File: src/rtl/mulk_pkg.sv
// Shared defaults and helpers for the K-multiplier pipeline.
package mulk_pkg;

  localparam int DEF_A_W   = 16;
  localparam int DEF_B_W   = 20;
  localparam int DEF_P_W   = 30;
  localparam int DEF_SHIFT = 4;
  localparam int DEF_LAT   = 3;

  // Full-precision product width of an a_w x b_w unsigned multiply
  function automatic int prod_width(input int a_w, input int b_w);
    return a_w + b_w;
  endfunction

endpackage

File: src/rtl/mulk_round_sat.sv
// Combinational right shift, optional round-half-up and saturation to P_W bits.
// Build option: MULK_ROUND_EN adds 2^(SHIFT-1) before the shift.
module mulk_round_sat #(
  parameter int IN_W  = 36,
  parameter int SHIFT = 4,
  parameter int P_W   = 30
) (
  input  logic [IN_W-1:0] prod,
  output logic [P_W-1:0]  res,
  output logic            sat
);

`ifdef MULK_ROUND_EN
  // One extra bit so the rounding add cannot wrap
  localparam int SUM_W = IN_W + 1;
`else
  localparam int SUM_W = IN_W;
`endif

  logic [SUM_W-1:0] sum;
  logic [SUM_W-1:0] q;

`ifdef MULK_ROUND_EN
  if (SHIFT > 0) begin : g_round
    assign sum = SUM_W'(prod) + (SUM_W'(1) << (SHIFT - 1));
  end else begin : g_no_round
    assign sum = SUM_W'(prod);
  end
`else
  assign sum = prod;
`endif

  assign q = sum >> SHIFT;

  // Any bit above the result width means the value does not fit
  if (SUM_W > P_W) begin : g_sat
    assign sat = |q[SUM_W-1:P_W];
  end else begin : g_no_sat
    assign sat = 1'b0;
  end

  // Clamp to all ones on overflow, otherwise pass the low P_W bits
  always_comb begin
    res = P_W'(q);
    if (sat) res = '1;
  end

endmodule

File: src/rtl/mul_k_pipe.sv
// Pipelined unsigned sample x K multiplier with valid/ready flow control,
// shift, saturation and a sticky saturation flag.
// Build option: MULK_ROUND_EN enables round-half-up before the shift.
module mul_k_pipe
  import mulk_pkg::*;
#(
  parameter int A_W   = DEF_A_W,
  parameter int B_W   = DEF_B_W,
  parameter int P_W   = DEF_P_W,
  parameter int SHIFT = DEF_SHIFT,
  parameter int LAT   = DEF_LAT
) (
  input  logic           clk,
  input  logic           rst_n,
  input  logic           in_valid,
  output logic           in_ready,
  input  logic [A_W-1:0] sqrt_poly_in,
  input  logic [B_W-1:0] co_k,
  input  logic           co_k_load,
  output logic           out_valid,
  input  logic           out_ready,
  output logic [P_W-1:0] mid_mul_k,
  output logic           sat,
  output logic           sat_sticky,
  input  logic           sat_clr
);

  localparam int PROD_W = prod_width(A_W, B_W);

  logic              adv;
  logic [B_W-1:0]    coef;
  logic              s1_valid;
  logic [A_W-1:0]    s1_a;
  logic [B_W-1:0]    s1_k;
  logic [PROD_W-1:0] prod_c;
  logic [PROD_W-1:0] fin_prod;
  logic              fin_valid;
  logic [P_W-1:0]    rs_res;
  logic              rs_sat;

  // Global enable: the whole pipe moves unless the output is held
  assign adv      = !out_valid || out_ready;
  assign in_ready = adv;

  // Coefficient register loads regardless of stalls
  always_ff @(posedge clk or negedge rst_n) begin
    if (!rst_n)         coef <= '0;
    else if (co_k_load) coef <= co_k;
  end

  // Stage 1: capture the sample with the K in force at accept (bypass on load)
  always_ff @(posedge clk or negedge rst_n) begin
    if (!rst_n) begin
      s1_valid <= 1'b0;
      s1_a     <= '0;
      s1_k     <= '0;
    end else if (adv) begin
      s1_valid <= in_valid;
      s1_a     <= sqrt_poly_in;
      s1_k     <= co_k_load ? co_k : coef;
    end
  end

  assign prod_c = PROD_W'(s1_a) * PROD_W'(s1_k);

  if (LAT == 2) begin : g_direct
    // Multiply and round/saturate share the final stage
    assign fin_prod  = prod_c;
    assign fin_valid = s1_valid;
  end else begin : g_pipe
    localparam int unsigned NP = LAT - 2;
    logic [PROD_W-1:0] prod_q [NP];
    logic [NP-1:0]     pv;

    // Product stages 2..LAT-1; retiming spreads the multiplier across them
    always_ff @(posedge clk or negedge rst_n) begin
      if (!rst_n) begin
        pv <= '0;
        for (int unsigned i = 0; i < NP; i++) prod_q[i] <= '0;
      end else if (adv) begin
        pv[0]     <= s1_valid;
        prod_q[0] <= prod_c;
        for (int unsigned i = 1; i < NP; i++) begin
          pv[i]     <= pv[i-1];
          prod_q[i] <= prod_q[i-1];
        end
      end
    end

    assign fin_prod  = prod_q[NP-1];
    assign fin_valid = pv[NP-1];
  end

  mulk_round_sat #(
    .IN_W  (PROD_W),
    .SHIFT (SHIFT),
    .P_W   (P_W)
  ) u_round_sat (
    .prod (fin_prod),
    .res  (rs_res),
    .sat  (rs_sat)
  );

  // Final stage: register the shifted, saturated result
  always_ff @(posedge clk or negedge rst_n) begin
    if (!rst_n) begin
      out_valid <= 1'b0;
      mid_mul_k <= '0;
      sat       <= 1'b0;
    end else if (adv) begin
      out_valid <= fin_valid;
      mid_mul_k <= rs_res;
      sat       <= rs_sat;
    end
  end

  // Sticky flag: set on a delivered saturated beat, clear has priority
  always_ff @(posedge clk or negedge rst_n) begin
    if (!rst_n)                              sat_sticky <= 1'b0;
    else if (sat_clr)                        sat_sticky <= 1'b0;
    else if (out_valid && out_ready && sat)  sat_sticky <= 1'b1;
  end

endmodule

File: config.mk
export PLATFORM = asap7
export DESIGN_NAME = mul_k_pipe
export DESIGN_NICKNAME = d
export VERILOG_FILES = /design/src/rtl/mulk_pkg.sv /design/src/rtl/mulk_round_sat.sv /design/src/rtl/mul_k_pipe.sv
export SDC_FILE = /design/constraint.sdc
export NUM_CORES = 1
export LEC_CHECK = 0
export BUFFER_PORTS_ARGS = -buffer_cell BUFx2_ASAP7_75t_R
export CELL_PAD_IN_SITES_DETAIL_PLACEMENT = 1
export CELL_PAD_IN_SITES_GLOBAL_PLACEMENT = 1
export CORE_MARGIN = 1
export CORE_UTILIZATION = 40
export CORNER = TC
export CTS_CLUSTER_SIZE = 20
export DETAILED_ROUTE_END_ITERATION = 7
export GPL_ROUTABILITY_DRIVEN = 0
export GPL_TIMING_DRIVEN = 0
export MAX_ROUTING_LAYER = M5
export PLACE_DENSITY_LB_ADDON = 0.1
export RECOVER_POWER = 50
export SYNTH_ARGS = -nofsm -noshare
export SYNTH_HDL_FRONTEND = slang
export SYNTH_SLANG_ARGS = --single-unit
export TNS_END_PERCENT = 1
File: constraint.sdc
# times in ps, capacitances in fF
create_clock -name clk -period 1160 [get_ports clk]
set_input_delay 58 -clock clk [delete_from_list [all_inputs] [get_ports clk]]
set_output_delay 58 -clock clk [all_outputs]
set_load 3 [all_outputs]
After elaboration in Yosys (flattened, before gate mapping)
Cells that the tools add are included.

cells by class
  $add $sub $neg = 0
  $mul = 1
  divide/modulo/power cells = 0
  magnitude comparators = 0
  equality and inequality tests = 0
  shift-type cells = 0
  muxes and demuxes = 4
  bitwise logic cells = 0
  reductions and logical operators = 6

operators with widths
  operator           count
  $mul 16x20->36     1
  $mux 30            1
  $mux 20            1
  $logic_and 1x1->1  2
  $mux 1             2
  $reduce_bool 2->1  1
  $reduce_or 2->1    1
  $logic_not 1->1    1
  $logic_or 1x1->1   1

storage, ports and cells
  register bits = 127
  bits in latches = 0
  RAM bits = 0
  memory bits (read-only) = 0
  bits of input ports = 42
  output and inout port bits = 34
  logic and storage cells = 21
  memories kept = 0

Longest topological paths before layout
Gate-level depths: netlist of run 1.

  word-level depth = 4
  mapped depth = 23
  mapped depth without buffers = 20

Hierarchy
Synthesis of run 1 repeated with hierarchy kept, for this count alone.

second synthesis, totals
  cells, all modules = 2009
  area total of the unflattened synthesis = 236.852 um^2

modules (own cells, without submodules)
  module          times used  cells an instance  area each (um^2)  sequential area each (um^2)
  mul_k_pipe      1           1972               232.974           48.143
  mulk_round_sat  1           37                 3.878             0.000

Least setup slack after synthesis of run 1
OpenSTA, ideal clock, no wires.

  path type = flip-flop to flip-flop
  from = register s1_a[4]
  to = register g_pipe.prod_q (netlist bit fin_prod[34])
  library setup time = 27.7 ps
  arrival = 850.9 ps
  required time = 1132.3 ps
  slack = 281.4 ps
  stages on the path, launching flop included = 24
  path buffers = 3
  clock period less this slack = 878.6 ps
  path through = DFFASRHQNx1 > BUFx2 > BUFx2 > BUFx2 > NOR2x1 > FAx1 > INVx1 > FAx1 > INVx1 > FAx1 > INVx1 > FAx1 > INVx1 > FAx1 > INVx1 > FAx1 > XNOR2x2 > OR4x1 > AO211x2 > OA211x2 > AO211x2 > AND2x2 > OA211x2 > AOI221x1

on the way
  cells in the longest elaborated chain, start to end = 1

ends and longest elaborated chain
  element                         RTL line          source
  start: declaration              mul_k_pipe.sv:33  logic [A_W-1:0] s1_a;
  start signal: assignment        mul_k_pipe.sv:59  s1_a <= sqrt_poly_in;
  $mul 16x20->36                  mul_k_pipe.sv:64  assign prod_c = PROD_W'(s1_a) * PROD_W'(s1_k);
  end signal: indexed assignment  mul_k_pipe.sv:85  prod_q[i] <= prod_q[i-1];
  end: declaration                mul_k_pipe.sv:72  logic [PROD_W-1:0] prod_q [NP];

No other way between the ends.
A chain may end at the register's enable or synchronous reset.

Final worst setup path of run 1
  from = register s1_a[11]
  to = register g_pipe.prod_q (netlist bit fin_prod[34])

The elaborated chain is that of the path after synthesis.

==> impl_metrics.ini, run 1 <==
[job]
drv_cap = 0

[timing]
fmax_mhz = 1000
fin_crit_sh = 0.858
maxSlewViolCount = 0
rsz0062_at_grt = false
fin_crit_ps = 996
hold_viol = 0
final.setup_skew_ps = 16.0
worst_pin_slew_ps = 259
finalSetupViolCount = 0
setup_tns_ps = 0
max-slew-margin-rel = 0.192

[finish]
multi_input_area_um2 = 154
drive_gt1_frac = 0.276
fill_cells = 3902
area.sequential_um2 = 46.6
synthToLayoutAreaGrowth_pct = 11.9
n_antenna_cell = 0
nNetsFinal = 2483

[global_route]
grt_usage = 0.137
grt_max_degree = 48
grt_overflow_total = 0
grt_pass1_wl_um = 8740
grt_pass1_vias = 15600

[floorplanning]
start_util = 0.403
core-area_um2 = 567
io_pins = 76
rows = 88
dieArea_um2 = 671
die-height_um = 25.9
dieWidth_um = 25.9

[setup_path]
critical-path-top-delay-family = adder cells
arrival_ps = 1055
crit_top_cell = FAx1
cp_slowest_cell = FAx1
crit_buf_inv = 7
crit_path_max_incr_delay_ps = 126
end_kind = register
r2r_cells = 22
worstPathRequired_ps = 1220
worstPathMaxFanout = 10
path_class = register to register
r2r_start = s1_a[11]
path_cells = BUFx2 > BUFx2 > NOR2x1 > FAx1 > INVx1 > FAx1 > INVx1 > FAx1 > INVx1 > FAx1 > INVx1 > FAx1 > INVx1 > FAx1 > XNOR2x2 > OR4x1 > AO211x2 > OA211x2 > AO211x2 > AND2x2 > OA211x2 > AOI221x1
reg2reg_slack_ps = 164
rr_endpoint = fin_prod[34]
start_kind = register

[detailed_routing]
via_per_inst = 6.53
drt_iter0_markers = 397
dr_total_vias = 15600
routed_wl_um = 5570
drc = 0
wl_per_cell_um = 2.34
ant_nets = 0
drt_pass1_iterations = 4

[cts]
cts_sinks = 123
clk_pin_slew_ps = 16
htreeDepth = 4
clock-root-buffer = BUFx8
numCtsBuffers = 17
insertion_delay_ps = 88
cts_buffer_depth = 2
post-cts-setup-buffers = 0
cts_tree = built

[yosys]
synth_seq_area_share = 0.204
yosys-top-cells-count = 453 x INVx1, 385 x NOR2x1, 244 x FAx1
yosysMostFrequentCell = INVx1
synth.area.top_cells = FAx1 22%, DFFASRHQNx1 20%, NOR2x1 15%
synth.cell_area_um2 = 229
syn_inst = 1941
ys_warn_count = 1
async_flop_share = 1.00
yosys.area.top_type = FAx1
yosysTopAreaCellShare = 0.218
synth_cell_types = 43
ys_seq_elements = 123
avgSynthCellArea_um2 = 0.118
synthFlopType = DFFASRHQNx1

[hold_path]
min_path_type = input pin to register
holdPathStages = 3
hold_end = s1_a[12]
hold_start = sqrt_poly_in[12]

[placement]
hpwl_um = 4700
portBuffers = 74

[status]
status = completed
worst min-delay path, stage by stage:
cell	delay (ps)
BUFx2	15
BUFx2	17
AO21x1	19
flip-flops by register name (all words and copies together) (netlist names):
name,cells
coef,20
fin_prod,32
fin_valid,1
mid_mul_k,30
out_valid,1
s1_a,16
s1_k,20
s1_valid,1
sat,1
sat_sticky,1
metrics by stage:
stage	worst slack, ps	cells	util	hold WS [ps]	cell area, um2
after global routing	108	2386	0.451	1.69	256
after floorplan	281	2063	-	36.8	234
final	164	2386	0.451	6.55	256
after global placement	171	2313	0.431	57.1	244
after detailed placement	170	2315	0.433	57.3	245
after CTS	173	2384	0.452	0.474	256
final cells by class:
class,count,share of cell area
Timing Repair Buffer,115,0.0328
Multi-Input combinational cell,1255,0.602
Tap cell,176,0.0201
Clock inverter,15,0.0119
Tie cell,123,0.0210
Buffer,108,0.0310
Clock buffer,17,0.0208
Inverter,454,0.0778
Sequential cell,123,0.182
how the worst max path moves through the flow:
stage / endpoint / cells after the start / slack, ps / startpoint
after global placement: fin_prod[34] / 22 / 171 / s1_a[11]
after floorplan: fin_prod[34] / 23 / 281 / s1_a[4]
after global routing: fin_prod[34] / 23 / 108 / s1_a[2]
after detailed placement: fin_prod[34] / 23 / 170 / s1_a[2]
final: fin_prod[34] / 22 / 164 / s1_a[11]
after CTS: fin_prod[34] / 23 / 173 / s1_a[2]
kinds of logic after synthesis:
logic type	synth area share
AOI/OAI and AO/OA	0.0972
other	0.000191
DFF	0.204
and+or+nand+nor	0.249
adders and majority gates	0.236
buffers and inverters	0.122
xor gates and xnor gates	0.0915
layout by cell type, fill, tap and decap left out, drive strengths merged:
| cell type | count |
|---|---|
| INV | 463 |
| NOR2 | 385 |
| FA | 244 |
| BUF | 240 |
| DFFASRHQN | 123 |
| TIEHI | 123 |
| AO21 | 99 |
| XNOR2 | 81 |
| NAND2 | 71 |
| AND2 | 68 |
| OA21 | 55 |
| XOR2 | 49 |
| OR2 | 47 |
| MAJ | 32 |
| OR3 | 23 |
| OR4 | 17 |
| AND3 | 15 |
| OAI21 | 14 |
| AOI21 | 9 |
| OA211 | 9 |
| OA22 | 6 |
| CKINVDC | 6 |
| NOR3 | 5 |
| AO221 | 4 |
| AND4 | 4 |
| AO211 | 3 |
| AOI221 | 2 |
| OA33 | 2 |
| NAND3 | 2 |
| OA31 | 2 |
| AOI211 | 2 |
| OR5 | 1 |
| OA222 | 1 |
| AND5 | 1 |
| AO31 | 1 |
| AOI22 | 1 |
per-layer routing:
layer,wire length [um],track usage,up-vias
M1,-,-,5551
M2,2320,0.254,9376
M3,2830,0.217,589
M4,348,0.0233,64
M5,79,0.0151,0
M6,0,-,0
M7,0,-,-
what timing repair did:
item,4_1_cts,5_1_grt
resized for setup,0,0
hold buffers,37,2
endpoints found under the hold margin,68,2
Power of run 1 is left out: the tool's default activity adds up to more than one toggle a clock period on the data nets, which glitch-free logic cannot reach.
==> run 2: changes to the inputs <==
Settings changed: CTS_BUF_LIST from default to BUFx16f_ASAP7_75t_R, SYNTH_HIERARCHICAL from default to 1, SYNTH_MINIMUM_KEEP_SIZE from default to 0.
==> impl_metrics.ini, run 2 <==
[finish]
final_cell_mix = 477 x INVx1, 373 x NOR2x1, 243 x FAx1
largest_register_ffs = 32
nNetsFinal = 2491
layout_commonest_cell = INVx1
fin_cells = 2396
utilization = 0.443
drive_gt1_frac = 0.266
n_antenna_cell = 0
fill_cells = 3953
synthToLayoutAreaGrowth_pct = 9.96

[floorplanning]
io_pins = 76
dieWidth_um = 26.2
rows = 89
dieArea_um2 = 685
start_util = 0.403
core-area_um2 = 580
die-height_um = 26.2

[timing]
fin_crit_sh = 0.867
hold_viol = 0
finalSetupViolCount = 0
max-slew-margin-rel = 0.163
final.setup_skew_ps = 8.45
fmax_mhz = 995
maxSlewViolCount = 0
fin_crit_ps = 1005
setup_tns_ps = 0
worst_pin_slew_ps = 268
hold_slack_ps = 12.3
rsz0062_at_grt = false

[cts]
cts_tree = built
cts_buffer_depth = 2
htreeDepth = 4
insertion_delay_ps = 67
post-cts-setup-buffers = 0
clock-root-buffer = BUFx16f
cts_sinks = 123
clk_pin_slew_ps = 12
cts.repair.resized = 0
numCtsBuffers = 17

[global_route]
grt_pass1_wl_um = 8800
grt_pass1_vias = 15500
grt_overflow_total = 0
grt_max_degree = 50
grt_usage = 0.137

[job]
drv_cap = 0

[detailed_routing]
drt_iter0_markers = 259
dr_total_vias = 15600
drt_pass1_iterations = 4
via_per_inst = 6.50
ant_nets = 0
routed_wl_um = 5660
drc = 0
wl_per_cell_um = 2.36

[setup_path]
crit_path_max_incr_delay_ps = 139
crit_top_cell = FAx1
crit_buf_inv = 8
critical-path-top-delay-family = adder cells
path_class = register to register
worstPathMaxFanout = 10
worstPathRequired_ps = 1205
cp_slowest_cell = FAx1
path_cells = BUFx2 > BUFx2 > BUFx2 > NOR2x1 > FAx1 > INVx1 > FAx1 > INVx1 > FAx1 > INVx1 > FAx1 > INVx1 > FAx1 > INVx1 > FAx1 > OA22x2 > OR4x1 > OA211x2 > OA21x2 > AO21x1 > OAI21x1 > AO211x2 > AO31x2
start_kind = register
arrival_ps = 1051
end_kind = register

[placement]
hpwl_um = 4710
dpl.cell_count = 2364
portBuffers = 75

[hold_path]
min_path_type = input pin to register

[yosys]
ys_warn_count = 33
synth.cell_area_um2 = 234
avgSynthCellArea_um2 = 0.118
syn_inst = 1987

[status]
status = completed
## run 2: per-stage QoR
stage	cell area (um2)	worst slack, ps
detailed placement	251	161
finish	257	155
global placement	250	169
CTS	258	159
floorplan	239	296
global route	257	118
## run 2: layout make-up
class	instances	area (um2)	share of cell area
clock buffer	17	5.45	0.0212
tie	123	5.38	0.0209
multi-input combinational	1276	158	0.613
buffer	110	8.51	0.0331
sequential	123	46.6	0.181
tap	178	5.19	0.0202
inverter	477	20.9	0.0812
clock inverter	14	1.62	0.00630
timing repair buffer	78	5.69	0.0221
## run 2: path summary, 6_finish.rpt
kind	startpoint	endpoint	slack, ps	cells after the start
min in group asynchronous	rst_n	mid_mul_k[22]	23	2
max	s1_a[2]	fin_prod[34]	155	23
min reg2reg	fin_valid	out_valid	50	1
max in group asynchronous	rst_n	s1_a[8]	958	3
max reg2reg	s1_a[2]	fin_prod[34]	155	23
min	sat_clr	sat_sticky	12	3
## run 2: worst min-delay path, delay by kind of cell
family,cells,cell delay (ps)
AOI/OAI and AO/OA,1,15
buffers and inverters,2,19
## run 2: what timing repair did
item	CTS	global route
hold buffers	1	0
endpoints found under the hold margin	3	0
setup endpoints to repair	0	0
## run 2: layer usage
metal	vias up	routed length, um	share of wire	track usage
M7	-	0	0	-
M6	0	0	0	-
M5	0	101	0.018	0.0185
M4	73	336	0.059	0.0184
M3	584	2930	0.52	0.221
M2	9280	2290	0.40	0.251
M1	5638	-	-	-
Power of run 2 is left out for the same reason.
==> run 3: changes to the inputs <==
Settings changed: MAX_ROUTING_LAYER M5 to default.
==> impl_metrics.ini, run 3 (same netlist as run 2, synthesis figures left out) <==
[cts]
numCtsBuffers = 17
clock-root-buffer = BUFx16f
clk_pin_slew_ps = 12
cts_buffer_depth = 2
htreeDepth = 4
insertion_delay_ps = 67
cts_sinks = 123
cts_tree = built

[job]
drv_cap = 0

[finish]
fill_cells = 3953
synthToLayoutAreaGrowth_pct = 9.96
layout_commonest_cell = INVx1
nNetsFinal = 2491
n_antenna_cell = 0
drive_gt1_frac = 0.266
final_cell_mix = 477 x INVx1, 373 x NOR2x1, 243 x FAx1
largest_register_ffs = 32

[global_route]
grt_pass1_wl_um = 8800
grt_overflow_total = 0
grt_max_degree = 50
grt_pass1_vias = 15600
grt_usage = 0.105

[floorplanning]
core-area_um2 = 580
io_pins = 76
dieArea_um2 = 685
start_util = 0.403
die-height_um = 26.2
dieWidth_um = 26.2
rows = 89

[timing]
hold_viol = 0
fmax_mhz = 1000
max-slew-margin-rel = 0.161
fin_crit_ps = 999
final.setup_skew_ps = 8.74
fin_crit_sh = 0.861
worst_pin_slew_ps = 269
rsz0062_at_grt = false
setup_tns_ps = 0
finalSetupViolCount = 0
maxSlewViolCount = 0

[detailed_routing]
routed_wl_um = 5660
drt_iter0_markers = 253
ant_nets = 0
wl_per_cell_um = 2.36
drt_pass1_iterations = 3
via_per_inst = 6.56
drc = 0
dr_total_vias = 15700

[setup_path]
r2r_start = s1_a[2]
reg2reg_slack_ps = 161
cp-startpoint = s1_a[2]
arrival_ps = 1043
worstPathMaxFanout = 10
worstPathRequired_ps = 1204
start_kind = register
end_kind = register
path_class = register to register

[hold_path]
min_path_type = input pin to register
hold_start = sat_clr

[placement]
portBuffers = 75
hpwl_um = 4710

[status]
status = completed
-- run 3: timing repair --
action                    in CTS  in global routing
hold buffers                   1                  0
setup buffers                  0                  0
hold endpoints to repair       3                  0
gates resized for setup        0                  0
-- run 3: final cells by class --
class | instances | area [um2] | area share
Timing Repair Buffer | 78 | 5.69 | 0.0221
Tap cell | 178 | 5.19 | 0.0202
Multi-Input combinational cell | 1276 | 158 | 0.613
Inverter | 477 | 20.9 | 0.0812
Tie cell | 123 | 5.38 | 0.0209
Sequential cell | 123 | 46.6 | 0.181
Clock buffer | 17 | 5.45 | 0.0212
Clock inverter | 14 | 1.62 | 0.00630
Buffer | 110 | 8.51 | 0.0331
-- run 3: path summary, 6_finish.rpt --
kind / end / depth (start not counted)
worst max-delay path: fin_prod[30] / 23
worst min-delay path: sat_sticky / 3
worst max register to register: fin_prod[30] / 23
worst min register to register: out_valid / 1
max in group asynchronous: s1_a[8] / 3
min in group asynchronous: mid_mul_k[24] / 2
-- run 3: layer usage --
| metal | share of wire | wire (um) | vias to the layer above | GRT usage |
|---|---|---|---|---|
| M1 | - | - | 5637 | - |
| M2 | 0.41 | 2310 | 9374 | 0.253 |
| M3 | 0.52 | 2920 | 639 | 0.221 |
| M4 | 0.060 | 339 | 73 | 0.0186 |
| M5 | 0.015 | 85 | 0 | 0.0164 |
| M6 | 0 | 0 | 0 | 0 |
| M7 | 0 | 0 | - | 0 |
-- run 3: critical path: stages (launching register included) --
cell and delay (ps):
DFFASRHQNx1 53, BUFx2 34, BUFx2 49, BUFx2 54
NOR2x1 27, FAx1 59, INVx1 19, FAx1 38
INVx1 19, FAx1 57, INVx1 19, FAx1 44
INVx1 20, FAx1 41, INVx1 21, FAx1 139
OA22x2 58, OR4x1 43, OA211x2 38, OA21x2 24
AO21x1 34, OAI21x1 25, XNOR2x2 41, AOI21x1 12
-- run 3: stage by stage --
step           std cells  cell area, um2  setup WS, ps   util  hold WS, ps
2_1_floorplan       2109             239           296      -         36.8
6_report            2396             257           161  0.443         11.8
3_5_place_dp        2364             251           161  0.432         57.0
4_1_cts             2396             258           159  0.444         7.83
5_1_grt             2396             257           119  0.443         8.18
3_3_place_gp        2362             250           169  0.430         55.1
Power of run 3 is left out for the same reason.
